[src/rtl/rv32i_loader_pkg.sv]
// Shared types and RV32I encoding constants for the boot-time program loader.
package rv32i_loader_pkg;

   typedef enum logic [2:0] {
      K_ADDI = 3'd0,
      K_ADD  = 3'd1,
      K_BNE  = 3'd2,
      K_LW   = 3'd3,
      K_SW   = 3'd4,
      K_LUI  = 3'd5
   } instr_kind_t;

   localparam logic [6:0] OP_IMM    = 7'b0010011;
   localparam logic [6:0] OP_REG    = 7'b0110011;
   localparam logic [6:0] OP_LOAD   = 7'b0000011;
   localparam logic [6:0] OP_STORE  = 7'b0100011;
   localparam logic [6:0] OP_BRANCH = 7'b1100011;
   localparam logic [6:0] OP_LUI    = 7'b0110111;

   localparam logic [2:0] F3_ADD = 3'b000;
   localparam logic [2:0] F3_LSW = 3'b010;
   localparam logic [2:0] F3_BNE = 3'b001;
   localparam logic [6:0] F7_ADD = 7'b0000000;

   typedef enum logic [1:0] {
      E_NONE = 2'd0,
      E_KIND = 2'd1,
      E_IMM  = 2'd2,
      E_FULL = 2'd3
   } loader_err_t;

   typedef enum logic [1:0] {
      S_LOAD = 2'd0,
      S_DONE = 2'd1,
      S_ERR  = 2'd2
   } loader_state_t;

   // True when bits [31:lsb] are a pure sign extension (all ones or all zeros).
   function automatic logic sext_ok12(input logic [31:0] v);
      return (&v[31:11]) | ~(|v[31:11]);
   endfunction

   function automatic logic sext_ok13(input logic [31:0] v);
      return (&v[31:12]) | ~(|v[31:12]);
   endfunction

endpackage

[src/rtl/rv32i_instr_encoder.sv]
// Combinational symbolic-to-RV32I encoder with immediate range/alignment check.
module rv32i_instr_encoder
   import rv32i_loader_pkg::*;
(
   input  logic [2:0]  i_kind,
   input  logic [4:0]  i_rd,
   input  logic [4:0]  i_rs1,
   input  logic [4:0]  i_rs2,
   input  logic [31:0] i_imm,
   output logic [31:0] o_word,
   output logic        o_illegal_kind,
   output logic        o_imm_bad
);

   always_comb begin
      o_word         = '0;
      o_illegal_kind = 1'b0;
      o_imm_bad      = 1'b0;
      case (i_kind)
         K_ADDI: begin
            o_word    = {i_imm[11:0], i_rs1, F3_ADD, i_rd, OP_IMM};
            o_imm_bad = ~sext_ok12(i_imm);
         end
         K_ADD:
            o_word = {F7_ADD, i_rs2, i_rs1, F3_ADD, i_rd, OP_REG};
         K_BNE: begin
            // B-type scatters the halfword offset; bit 0 must be zero.
            o_word    = {i_imm[12], i_imm[10:5], i_rs2, i_rs1, F3_BNE,
                         i_imm[4:1], i_imm[11], OP_BRANCH};
            o_imm_bad = ~sext_ok13(i_imm) | i_imm[0];
         end
         K_LW: begin
            o_word    = {i_imm[11:0], i_rs1, F3_LSW, i_rd, OP_LOAD};
            o_imm_bad = ~sext_ok12(i_imm);
         end
         K_SW: begin
            o_word    = {i_imm[11:5], i_rs2, i_rs1, F3_LSW, i_imm[4:0], OP_STORE};
            o_imm_bad = ~sext_ok12(i_imm);
         end
         K_LUI: begin
            o_word    = {i_imm[31:12], i_rd, OP_LUI};
            o_imm_bad = |i_imm[11:0];
         end
         default:
            o_illegal_kind = 1'b1;
      endcase
   end

endmodule

[src/rtl/rv32i_prog_loader.sv]
// Streams encoded instructions into imem from address 0 and holds the core in
// reset until the program is complete.
module rv32i_prog_loader
   import rv32i_loader_pkg::*;
#(
   parameter int ADDR_WIDTH = 8
) (
   input  logic                  clk,
   input  logic                  rst,
   input  logic                  in_valid,
   output logic                  in_ready,
   input  logic [2:0]            in_kind,
   input  logic [4:0]            in_rd,
   input  logic [4:0]            in_rs1,
   input  logic [4:0]            in_rs2,
   input  logic [31:0]           in_imm,
   input  logic                  in_last,
   output logic                  mem_we,
   output logic [ADDR_WIDTH+1:0] mem_addr,
   output logic [31:0]           mem_wdata,
   output logic                  cpu_rst_hold,
   output logic                  done,
   output logic                  err,
   output logic [1:0]            err_code
);

   loader_state_t         r_state, w_state_nxt;
   loader_err_t           r_err_code, w_err_nxt;
   logic [ADDR_WIDTH-1:0] r_cnt;
   logic                  r_we;
   logic [ADDR_WIDTH+1:0] r_addr;
   logic [31:0]           r_wdata;
   logic                  r_fin;
   logic                  r_full;

   logic [31:0] w_word;
   logic        w_illegal, w_imm_bad, w_xfer, w_fault, w_wr, w_at_end;

   rv32i_instr_encoder u_enc (
      .i_kind         (in_kind),
      .i_rd           (in_rd),
      .i_rs1          (in_rs1),
      .i_rs2          (in_rs2),
      .i_imm          (in_imm),
      .o_word         (w_word),
      .o_illegal_kind (w_illegal),
      .o_imm_bad      (w_imm_bad)
   );

   // r_fin closes the input for the cycle in which the final write is on the bus.
   assign in_ready = (r_state == S_LOAD) && !r_fin;
   assign w_xfer   = in_valid && in_ready;
   assign w_fault  = w_illegal || w_imm_bad;
   assign w_wr     = w_xfer && !w_fault;
   assign w_at_end = &r_cnt;

   always_comb begin
      w_state_nxt = r_state;
      w_err_nxt   = r_err_code;
      if (r_state == S_LOAD) begin
         if (r_fin) begin
            w_state_nxt = r_full ? S_ERR : S_DONE;
            if (r_full) w_err_nxt = E_FULL;
         end else if (w_xfer && w_fault) begin
            w_state_nxt = S_ERR;
            w_err_nxt   = w_illegal ? E_KIND : E_IMM;
         end
      end
   end

   always_ff @(posedge clk) begin
      if (rst) begin
         r_state    <= S_LOAD;
         r_err_code <= E_NONE;
         r_cnt      <= '0;
         r_we       <= 1'b0;
         r_addr     <= '0;
         r_wdata    <= '0;
         r_fin      <= 1'b0;
         r_full     <= 1'b0;
      end else begin
         r_state    <= w_state_nxt;
         r_err_code <= w_err_nxt;
         r_we       <= w_wr;
         if (w_wr) begin
            r_addr  <= {r_cnt, 2'b00};
            r_wdata <= w_word;
            r_cnt   <= r_cnt + 1'b1;
            r_fin   <= in_last || w_at_end;
            r_full  <= !in_last && w_at_end;
         end
      end
   end

   assign mem_we       = r_we;
   assign mem_addr     = r_addr;
   assign mem_wdata    = r_wdata;
   assign done         = (r_state == S_DONE);
   assign err          = (r_state == S_ERR);
   assign cpu_rst_hold = (r_state != S_DONE);
   assign err_code     = r_err_code;

endmodule

[config.mk]
export PLATFORM = asap7
export DESIGN_NAME = rv32i_prog_loader
export DESIGN_NICKNAME = d
export VERILOG_FILES = /design/src/rtl/rv32i_loader_pkg.sv /design/src/rtl/rv32i_instr_encoder.sv /design/src/rtl/rv32i_prog_loader.sv
export SDC_FILE = /design/constraint.sdc
export NUM_CORES = 1
export LEC_CHECK = 0
export BUFFER_PORTS_ARGS = -buffer_cell BUFx2_ASAP7_75t_R
export CORE_ASPECT_RATIO = 1.5
export CORE_UTILIZATION = 54
export CORNER = TC
export CTS_CLUSTER_DIAMETER = 15
export CTS_CLUSTER_SIZE = 12
export DETAILED_ROUTE_END_ITERATION = 12
export GPL_TIMING_DRIVEN = 0
export PLACE_DENSITY_LB_ADDON = 0.08
export SYNTH_ARGS = -nofsm -noshare
export SYNTH_HDL_FRONTEND = slang
export SYNTH_SLANG_ARGS = --single-unit
[constraint.sdc]
# times in ps, capacitances in fF
create_clock -name clk -period 370 [get_ports clk]
set_input_delay 18.5 -clock clk [delete_from_list [all_inputs] [get_ports clk]]
set_output_delay 18.5 -clock clk [all_outputs]
set_load 5 [all_outputs]
After elaboration in Yosys (flattened, before gate mapping)
Index checks and enable logic that the tools add are counted.

word-level totals
  register bits after elaboration = 55
  bits of input ports = 54
  word-level logic and storage cells = 58

operators by class
  add/subtract/negate cells = 1
  equal/unequal tests = 9
  multiplexer cells = 10
  bitwise operators = 7
  reduce and logical (&&, ||, !) cells = 23

operators with widths
  operator                                               number
  case mux 32 bit (6 select lines)                       1
  AND reduction 21 bit                                   1
  OR reduction 21 bit                                    1
  AND reduction 20 bit                                   1
  OR reduction 20 bit                                    1
  two-way mux 2 bit                                      7
  OR reduction 12 bit                                    1
  adder 8 x 1 -> 8 bit, second input constant            1
  AND reduction 8 bit                                    1
  equality test 3 x 2 -> 1 bit, second input constant    2
  equality test 3 bit, second input constant             2
  OR reduction 6 bit                                     1
  logical AND 1 bit                                      5
  inequality test 2 x 1 -> 1 bit, second input constant  2
  NOT 1 bit                                              4
  equality test 3 x 1 -> 1 bit, second input constant    1
  zero test 1 bit                                        3
  zero test 3 bit                                        1
  OR 1 bit                                               3
  case mux 1 bit (3 select lines)                        1
  AND reduction 3 bit                                    1
  OR reduction 3 bit                                     1
  equality test 2 x 1 -> 1 bit, second input constant    1
  equality test 2 bit, second input constant             1
  5 further kinds                                        6

Logic depth before layout (Yosys ltp)
Gate-level depths: netlist of the first run.

  depth in word-level cells = 10
  mapped depth = 8
  depth with buffers taken out = 6

Cells and area by module
From an unflattened synthesis of the first run, not the netlist that was laid out.

second synthesis, totals
  cell total of the unflattened synthesis = 379
  area, all modules = 46.000 µm²

by module, submodules not included
  module               times used  cells an instance  area an instance (µm²)  seq. area each (µm²)
  rv32i_prog_loader    1           262                34.001                  16.038
  rv32i_instr_encoder  1           117                11.999                  0.000

Worst setup path before layout of the first run
OpenSTA, ideal clock, no wires.

  path type = input -> register
  from = input in_imm[12]
  to = register r_addr[2] (netlist: mem_addr[2])
  library setup time = 17.9 ps
  arrival time = 283.0 ps
  required time = 352.1 ps
  slack = 69.1 ps
  stages = 7
  path through = AND4x1 AND3x1 AOI221x1 AOI211x1 BUFx3 AND3x1 OA21x2

between the ends
  cells in the longest elaborated chain, start to end = 9
  elaborated cells between the ends (all ways) = 15

RTL lines
  what                                 line                       RTL
  start, declared                      rv32i_prog_loader.sv:16    input logic [31:0] in_imm,
  OR reduction 20 bit                  rv32i_loader_pkg.sv:44     return (&v[31:12]) | ~(|v[31:12]);
  NOT 1 bit                            rv32i_loader_pkg.sv:44
  OR 1 bit                             rv32i_loader_pkg.sv:44
  NOT 1 bit                            rv32i_instr_encoder.sv:30  o_imm_bad = ~sext_ok13(i_imm) | i_imm[0];
  OR 1 bit                             rv32i_instr_encoder.sv:30
  case mux 1 bit (3 select lines) (*)  rv32i_instr_encoder.sv:19  case (i_kind)
  logical OR 1 bit (*)                 rv32i_prog_loader.sv:53    assign w_fault = w_illegal || w_imm_bad;
  zero test 1 bit (*)                  rv32i_prog_loader.sv:54    assign w_wr = w_xfer && !w_fault;
  logical AND 1 bit (*)                rv32i_prog_loader.sv:54
  end signal, assigned                 rv32i_prog_loader.sv:86    r_addr <= {r_cnt, 2'b00};
  end, declared                        rv32i_prog_loader.sv:31    logic [ADDR_WIDTH+1:0] r_addr;

Every way passes the cells marked *; elsewhere a longest branch is shown, timed or not.
A chain may end at the register's enable or synchronous reset.

Worst setup path after layout of the first run
  from = register r_state[1]
  to = register r_cnt[1]

between the ends
  cells in the longest elaborated chain, start to end = 4

RTL lines
  what                    line                     RTL
  start, declared         rv32i_prog_loader.sv:27  loader_state_t r_state, w_state_nxt;
  start signal, assigned  rv32i_prog_loader.sv:82  r_state <= w_state_nxt;
  zero test 2 bit         rv32i_prog_loader.sv:51  assign in_ready = (r_state == S_LOAD) && !r_fin;
  logical AND 1 bit       rv32i_prog_loader.sv:51
  logical AND 1 bit       rv32i_prog_loader.sv:52  assign w_xfer = in_valid && in_ready;
  logical AND 1 bit       rv32i_prog_loader.sv:54
  end signal, assigned    rv32i_prog_loader.sv:88  r_cnt <= r_cnt + 1'b1;
  end, declared           rv32i_prog_loader.sv:29  logic [ADDR_WIDTH-1:0] r_cnt;

Every way passes these cells.

==> flow_summary.ini, run 1 <==
[floorplan]
ioPinCount = 103
die_x_um = 9.75
start_util_pct = 55.6
rows = 42
die_h_um = 13.6
dieArea_um2 = 133
core-area_um2 = 87.6

[worst_setup_path]
arrival_ps = 366
critPathMaxFanout = 10
end_kind = flop
start_kind = flop
cp_data_required_time_ps = 418
path_class = reg2reg

[sta]
finClkSkew_ps = 4.93
setup_slack_ps = 51.7
finalCritPeriodShare_pct = 86.0
finalMaxSlewViolations = 0
fin_crit_ps = 318
fmax_ghz = 3.14
hold_violations = 0
setup_tns_ps = 0
setup_viol = 0
worstMarginPinSlew_ps = 131
rsz0062_at_grt = no
relSlewSlack_pct = 59.1

[layout]
drive_above_1_share_pct = 41.5
fill_cells = 522
fin_nets = 576
multi_input_area_um2 = 27.5
diodes = 0
fin_util_pct = 68.1
syn2layout_area_growth_pct = 22.6
regArea_um2 = 15.5
final_cell_area_um2 = 59.7

[cts]
clock-sinks = 53
clkSlewWorstSetupHoldPaths_ps = 30
cts_buffers = 5
root_buffer = BUFx4
clk_latency_ps = 59
cts_tree = built
clock_path_buffers = 2
cts_resized = 0
cts-htree-levels = 2

[detailed_routing]
wl_per_cell_um = 1.96
initialDrtViolationCount = 55
vias_per_cell = 6.88
first_pass_iters = 3
routed_wl_mm = 1.19
drc_errors = 0
ant_nets = 0
vias = 4176

[power_and_ir_drop]
power.leakage_nw = 50.4
swShare_pct = 32.5
ir_drop_v = 0.00349
comb_power_share_pct = 33.5
seqPwrFrac_pct = 42.4
p_sw_mw = 0.149
p_total_mw = 0.458
power_density_nw_per_um2 = 7670
pwr-share-clk_pct = 24.2
intPower_mw = 0.309

[logic_synthesis]
synth_flop_cell = DFFHQNx1
synth_warnings = 1
netlist_top_cells_area = DFFHQNx1, OA211x2, AO21x1
yosysSeqAreaShare_pct = 31.8
synth-seq-cells = 53
yosys.area.top_type = DFFHQNx1
synth_top_area_share_pct = 31.8
netlist_area_um2 = 48.7
yosysMostFrequentCell = INVx1
async_flop_share_pct = 0
syn_inst = 412
avgSynthCellArea_um2 = 0.118
synthDistinctLibCells = 31
synth_commonest_cells = INVx1, DFFHQNx1, AO21x1

[placed_design]
post_dp_cell_area_um2 = 58.3
globalplace.congestion = 0.587
pre_cts_ws_ps = 4.57
dp_hpwl_um = 964
io_buffers = 97

[run_status]
outcome = finished clean

[global_route]
grt_first_pass_wirelength_mm = 1.85
grt_pass1_vias = 4091
grt_usage_pct = 10.9
grt_max_degree = 16
grt-ovfl-total = 0

[run]
cap_viol_max_count = 0

[worst_hold_path]
hp-class = in2reg
timing repair:
| action | in CTS | in global routing |
|---|---|---|
| hold endpoints to repair | 2 | 0 |
| hold buffers | 4 | 0 |
| setup buffers | 0 | 0 |
cell type report:
type	count	share of cell area [%]
Sequential cell	53	25.9
Inverter	68	4.99
Tap cell	84	4.11
Clock buffer	8	1.83
Buffer	37	4.59
Timing Repair Buffer	101	12.3
Multi-Input combinational cell	253	46.0
Tie cell	3	0.220
critical path, stage by stage, from the launching register on:
cell      delay (ps)
DFFHQNx1          54
BUFx2             30
AND3x1            28
BUFx2             22
AND2x2            26
BUFx2             34
BUFx2             39
AND3x1            44
OA21x2            28
cell families (layout without fill, tap and decap cells):
family                 Yosys count  count (layout)  share of synthesized area (%)
AO/OA/AOI/OAI                  135             135                           33.3
other                            1               3                         0.0899
XOR/XNOR                         1               1                          0.330
buffers and inverters          105             214                           11.7
flip-flops                      53              53                           31.8
AND/OR/NAND/NOR                117             117                           22.8
flip-flops by register name, indices dropped and copies added, names as in the netlist:
register and cells:
r_cnt 8, mem_we 1, r_fin 1, r_full 1
mem_wdata 30, r_state 2, mem_addr 8, err_code 2
worst paths after layout:
path / slack (ps) / to / start / depth (start not counted)
setup / recovery: 52 / r_cnt[1] / r_state[1] / 8
hold / removal: 4 / mem_wdata[18] / in_rs1[3] / 4
setup reg to reg: 52 / r_cnt[1] / r_state[1] / 8
hold reg to reg: 55 / mem_wdata[1] / mem_wdata[1] / 1
routing by layer:
| metal | vias up | wire (um) | GRT usage (%) |
|---|---|---|---|
| M1 | 1665 | - | - |
| M2 | 2189 | 385 | 19.1 |
| M3 | 252 | 644 | 25.9 |
| M4 | 70 | 81 | 2.71 |
| M5 | 0 | 76 | 4.36 |
| M6 | 0 | 0 | 0 |
| M7 | - | 0 | 0 |
metrics by stage:
stage | cells | hold slack [ps]
floorplan | 414 | 30.6
global placement | 595 | 49.2
detailed placement | 595 | 48.8
CTS | 607 | 3.69
global route | 607 | 3.97
finish | 607 | 3.88
power by group through the flow:
stage | registers, mW | clock network [mW] | logic [mW]
floorplan | 0.201 | 0 | 0.113
global placement | 0.201 | 0 | 0.151
detailed placement | 0.202 | 0 | 0.152
CTS | 0.194 | 0.110 | 0.153
global route | 0.195 | 0.115 | 0.159
finish | 0.194 | 0.111 | 0.153
placed cells by master (no fill, tap or decap), types with 4 or more instances in the layout:
cell type	n
BUFx2	137
INVx1	68
DFFHQNx1	53
AO21x1	35
OA211x2	28
OA21x2	26
NAND2x1	23
AND3x1	21
NOR2x1	17
OR4x1	14
AND4x1	13
OR3x1	13
AOI211x1	13
AO22x1	7
AOI22x1	6
AOI21x1	5
OA222x2	5
BUFx4	5
NOR3x1	4
AND2x2	4
Note: power is estimated with default switching activity, not from simulation.
==> run 2, diff against run 1 <==
--- a/config.mk
+++ b/config.mk
@@ -7,13 +7,16 @@
 export LEC_CHECK = 0
 export BUFFER_PORTS_ARGS = -buffer_cell BUFx2_ASAP7_75t_R
 export CORE_ASPECT_RATIO = 1.5
-export CORE_UTILIZATION = 54
+export CORE_UTILIZATION = 53
 export CORNER = TC
 export CTS_CLUSTER_DIAMETER = 15
 export CTS_CLUSTER_SIZE = 12
 export DETAILED_ROUTE_END_ITERATION = 12
 export GPL_TIMING_DRIVEN = 0
 export PLACE_DENSITY_LB_ADDON = 0.08
+export SETUP_SLACK_MARGIN = 30.0
 export SYNTH_ARGS = -nofsm -noshare
 export SYNTH_HDL_FRONTEND = slang
+export SYNTH_HIERARCHICAL = 1
+export SYNTH_MINIMUM_KEEP_SIZE = 0
 export SYNTH_SLANG_ARGS = --single-unit
==> run 2 against run 1 <==
Register-to-register slack better by 56 ps. Combinational power shrank 12%. Hold slack better by 3.2 ps. Clock power decreased by 12%. Critical path depth up 3. Sequential power grew 3%. Clock skew is 1.0 ps lower. Via count is 11% lower. First-iteration DRC count shrank 24%. Critical path type is now in2reg. Largest power group unchanged.
==> flow_summary.ini, run 2 <==
[floorplan]
start_util_pct = 55.0
rows = 41
die_h_um = 13.4
core-area_um2 = 83.7
dieArea_um2 = 129
ioPinCount = 103
die_x_um = 9.61

[detailed_routing]
ant_nets = 0
routed.top_layer = M5
vias = 3708
wl_m2_um = 331
dr_wl_m3_um = 539
initialDrtViolationCount = 42
wl_per_cell_um = 1.80
vias_per_cell = 6.46
first_pass_iters = 4
drc_errors = 0
routed_wl_mm = 1.03
wl_m4_um = 106

[cts]
cts-htree-levels = 2
post-cts-setup-buffers = 0
postCtsHoldBufs = 6
clkSlewWorstSetupHoldPaths_ps = 29
clock_path_buffers = 2
root_buffer = BUFx4
cts_buffers = 5
clock-sinks = 55
cts_resized = 0
clk_latency_ps = 59
cts_tree = built

[worst_setup_path]
critPathMaxFanout = 10
cpMaxStageDelayCell = OR5x1
end_kind = flop
reg2reg_depth = 5
regToRegStartpoint = r_fin
crit_path_start = in_imm[9]
path_common_cell = OR5x1
arrival_ps = 376
slowest_delay_ps = 42
crit_chain = BUFx2, OR4x1, OR5x1, OR5x1, AO32x1, AO21x2, NOR2x1, AND3x1, BUFx6f, BUFx3, OA211x2
path_class = in2reg
reg2reg_slack_ps = 107
r2r-end = mem_wdata[7]
cp_data_required_time_ps = 417
start_kind = primary input
worstSetupEndpoint = mem_wdata[23]

[logic_synthesis]
netlist_area_um2 = 46.0
yosysSeqAreaShare_pct = 34.9
synth-seq-cells = 55
synthDistinctLibCells = 36
syn_inst = 379
yosys.area.top_type = DFFHQNx1
synth_top_area_share_pct = 34.9
synth_flop_cell = DFFHQNx1
async_flop_share_pct = 0
netlist_top_cells_area = DFFHQNx1, OA211x2, AO22x1
synth_warnings = 33
synth_commonest_cells = INVx1, DFFHQNx1, OA211x2
avgSynthCellArea_um2 = 0.121
yosysMostFrequentCell = INVx1

[placed_design]
io_buffers = 98
pre_cts_ws_ps = -20.3
globalplace.congestion = 0.574
dp_hpwl_um = 861

[layout]
largest_reg_flops = 32
drive_above_1_share_pct = 53.3
final_common_cell = BUFx2
diodes = 0
fill_cells = 472
syn2layout_area_growth_pct = 23.9
final_cell_mix = BUFx2, INVx1, DFFHQNx1
fin_nets = 545

[sta]
setup_tns_ps = 0
fmax_ghz = 3.04
fin_crit_ps = 329
worst_hold_slack_ps = 7.12
finalCritPeriodShare_pct = 89.0
setup_slack_ps = 40.8
finalMaxSlewViolations = 0
hold_violations = 0
worstMarginPinSlew_ps = 64.4
rsz0062_at_grt = no
finClkSkew_ps = 3.90
relSlewSlack_pct = 79.9
setup_viol = 0

[run]
cap_viol_max_count = 0

[global_route]
grt_first_pass_wirelength_mm = 1.65
grt-ovfl-total = 0
grt_pass1_vias = 3617
grt_usage_pct = 10.0
grt_max_degree = 17

[power_and_ir_drop]
power_density_nw_per_um2 = 7550
ir_drop_v = 0.00284
power.leakage_nw = 51.7

[worst_hold_path]
hp-class = in2reg

[run_status]
outcome = finished clean
[run 2: critical path, delay by kind of cell]
kind / cells / cell delay, ps
buf+inv: 3 / 75
compound gates: 3 / 95
simple gates: 5 / 179
[run 2: worst min path at each step]
| stage | startpoint | endpoint | slack [ps] | cells after the start |
|---|---|---|---|---|
| CTS | rst | r_cnt[1] | 6 | 4 |
| detailed placement | rst | r_fin | 48 | 2 |
| floorplan | in_last | r_full | 33 | 2 |
| global route | rst | r_cnt[1] | 7 | 4 |
| global placement | rst | r_fin | 48 | 2 |
| finish | rst | r_cnt[1] | 7 | 4 |
[run 2: per-layer routing]
| layer | vias to the layer above | track usage (%) |
|---|---|---|
| M1 | 1527 | - |
| M2 | 1892 | 18.9 |
| M3 | 232 | 21.9 |
| M4 | 57 | 3.54 |
| M5 | 0 | 4.32 |
| M6 | 0 | 0 |
| M7 | - | 0 |
[run 2: through the flow]
step / instance area (um^2) / power [mW] / utilization [%] / std cells
final: 57.0 / 0.430 / 68.1 / 574
after CTS: 57.0 / 0.432 / 68.1 / 574
after global placement: 55.6 / 0.339 / 66.5 / 560
after detailed placement: 55.6 / 0.340 / 66.5 / 560
after global routing: 57.0 / 0.443 / 68.1 / 574
after floorplan: 46.1 / 0.304 / - / 380
[run 2: final cells by class]
cell class | count | area (um^2) | area share [%]
Buffer | 28 | 2.45 | 4.30
Tap cell | 82 | 2.39 | 4.20
Multi-Input combinational cell | 234 | 24.8 | 43.6
Clock buffer | 7 | 0.831 | 1.46
Timing Repair Buffer | 104 | 7.58 | 13.3
Tie cell | 3 | 0.131 | 0.230
Inverter | 60 | 2.64 | 4.63
Clock inverter | 1 | 0.0729 | 0.128
Sequential cell | 55 | 16.0 | 28.1
[run 2: cell families (layout without fill, tap and decap cells)]
kind of cell,count (synthesis),after routing,share of synthesized area [%]
other,2,3,0.190
flip-flops,55,55,34.9
XOR/XNOR,4,4,1.39
AND/OR/NAND/NOR,116,116,23.8
AO/OA/AOI/OAI,114,114,28.8
buffers and inverters,88,200,10.9
[run 2: power by group]
| group | internal (mW) | leakage (nW) | switching [mW] |
|---|---|---|---|
| registers | 0.194 | 12.2 | 0.00473 |
| logic | 0.0625 | 38.3 | 0.0714 |
| clock network | 0.0420 | 1.12 | 0.0552 |
| total | 0.299 | 51.7 | 0.131 |
==> run 3, diff against run 2 <==
--- a/config.mk
+++ b/config.mk
@@ -14,6 +14,7 @@
 export DETAILED_ROUTE_END_ITERATION = 12
 export GPL_TIMING_DRIVEN = 0
 export PLACE_DENSITY_LB_ADDON = 0.08
+export REMOVE_ABC_BUFFERS = 1
 export SETUP_SLACK_MARGIN = 30.0
 export SYNTH_ARGS = -nofsm -noshare
 export SYNTH_HDL_FRONTEND = slang
==> run 3 against run 2 <==
Via count shrank 1.1%. Clock skew shrank 0.42 ps. Clock-buffer cell count shrank 1. Sequential power is essentially flat. Maximum frequency shrank 2.1%. Worst setup slack lost 7.2 ps. Global-route usage shrank 0.32 points. Register-to-register slack lost 7 ps. Flip-flop and latch count is the same. Critical endpoint is now mem_wdata[17]. Largest power group unchanged.
==> flow_summary.ini, run 3 (synthesis gave the netlist of run 2 again) <==
[sta]
relSlewSlack_pct = 13.1
finalMaxSlewViolations = 0
fmax_ghz = 2.97
finClkSkew_ps = 3.48
setup_viol = 0
fin_crit_ps = 336
worstMarginPinSlew_ps = 278
hold_violations = 0
finalCritPeriodShare_pct = 90.9
rsz0062_at_grt = no

[layout]
diodes = 0
fin_nets = 523
multi_input_area_um2 = 25.1
fill_cells = 509
largest_reg_flops = 32
fin_util_pct = 66.1
regArea_um2 = 16.0
final_common_cell = BUFx2
drive_above_1_share_pct = 51.3
final_cell_mix = BUFx2, INVx1, DFFHQNx1
syn2layout_area_growth_pct = 20.3
final-instance-count-excl-fill = 552

[global_route]
grt_pass1_vias = 3514
grt_max_degree = 50
grt_usage_pct = 9.71
grt-ovfl-total = 0
grt_first_pass_wirelength_mm = 1.58

[detailed_routing]
vias_per_cell = 6.64
wl_per_cell_um = 1.84
dr_wl_m3_um = 515
routed_wl_mm = 1.02
initialDrtViolationCount = 64
vias = 3667
first_pass_iters = 4
drc_errors = 0
ant_nets = 0
wl_m2_um = 339
wl_m4_um = 97

[power_and_ir_drop]
power_density_nw_per_um2 = 7620
power.leakage_nw = 49.2
ir_drop_v = 0.00245

[cts]
clock-sinks = 55
post-cts-setup-buffers = 0
clk_latency_ps = 60
cts_tree = built
cts_buffers = 5
clock_path_buffers = 2
clkSlewWorstSetupHoldPaths_ps = 32
cts-htree-levels = 2
root_buffer = BUFx4

[run_status]
outcome = finished clean

[placed_design]
dp.cells = 537
dp_hpwl_um = 767
io_buffers = 100
globalplace.congestion = 0.534

[floorplan]
die_h_um = 13.4
rows = 41
die_x_um = 9.61
start_util_pct = 55.0
ioPinCount = 103
core-area_um2 = 83.7
dieArea_um2 = 129

[worst_hold_path]
hp-class = in2reg

[worst_setup_path]
path_class = in2reg
start_kind = primary input
end_kind = flop
reg2reg_slack_ps = 101
cp_data_required_time_ps = 417
critPathMaxFanout = 15
arrival_ps = 384

[run]
cap_viol_max_count = 0
run 3: worst paths after layout:
kind                            cells after the start       endpoint        from
worst max-delay path                               11  mem_wdata[17]   in_imm[9]
worst min-delay path                                5         r_full     in_last
worst max register to register                      4  mem_wdata[28]  r_state[1]
worst min register to register                      1       r_cnt[5]    r_cnt[5]
run 3: area by class of cell:
cell class | count | share of cell area [%]
tie | 3 | 0.237
clock inverter | 2 | 0.343
inverter | 60 | 4.77
multi-input combinational | 235 | 45.3
tap | 82 | 4.32
timing repair buffer | 109 | 14.9
clock buffer | 6 | 1.13
sequential | 55 | 29.0
run 3: stage by stage:
step / hold slack, ps / total power, mW / setup TNS (ps) / instance area (um^2) / worst slack [ps]
floorplan: 13.2 / 0.296 / -2684 / 43.7 / -66.1
global placement: 46.5 / 0.332 / -6079 / 53.3 / -146
detailed placement: 46.8 / 0.335 / -1935 / 53.8 / -50.1
CTS: 12.5 / 0.423 / 0 / 55.2 / 32.5
global route: 11.7 / 0.434 / 0 / 55.3 / 31.8
finish: 13.7 / 0.422 / 0 / 55.3 / 33.7
run 3: routing by layer:
| metal | vias to the layer above | part of all wire, % | global-route usage [%] |
|---|---|---|---|
| M1 | 1486 | - | - |
| M2 | 1900 | 33 | 17.6 |
| M3 | 215 | 51 | 21.1 |
| M4 | 66 | 9.5 | 3.99 |
| M5 | 0 | 6.5 | 4.68 |
| M6 | 0 | 0 | 0 |
| M7 | - | 0 | 0 |
run 3: critical path: stages:
cell and delay (ps):
BUFx2 18, OR4x1 40, OR5x1 48, OR5x1 49
AO32x1 32, AO21x2 33, NOR2x1 21, AND3x4 36
BUFx6f 24, BUFx6f 25, OA211x2 28
run 3: power breakdown:
part / switching [mW] / internal (mW) / total (mW)
logic: 0.0697 / 0.0594 / 0.129
registers: 0.00551 / 0.194 / 0.200
clock network: 0.0602 / 0.0328 / 0.0930
total: 0.135 / 0.286 / 0.422
run 3: repair_timing:
item | in CTS | in global routing
resized for setup | 2 | 1
cloned | 1 | 0
hold endpoints to repair | 7 | 0
pin swaps | 1 | 0
setup endpoints to repair | 32 | 12
hold buffers | 6 | 0
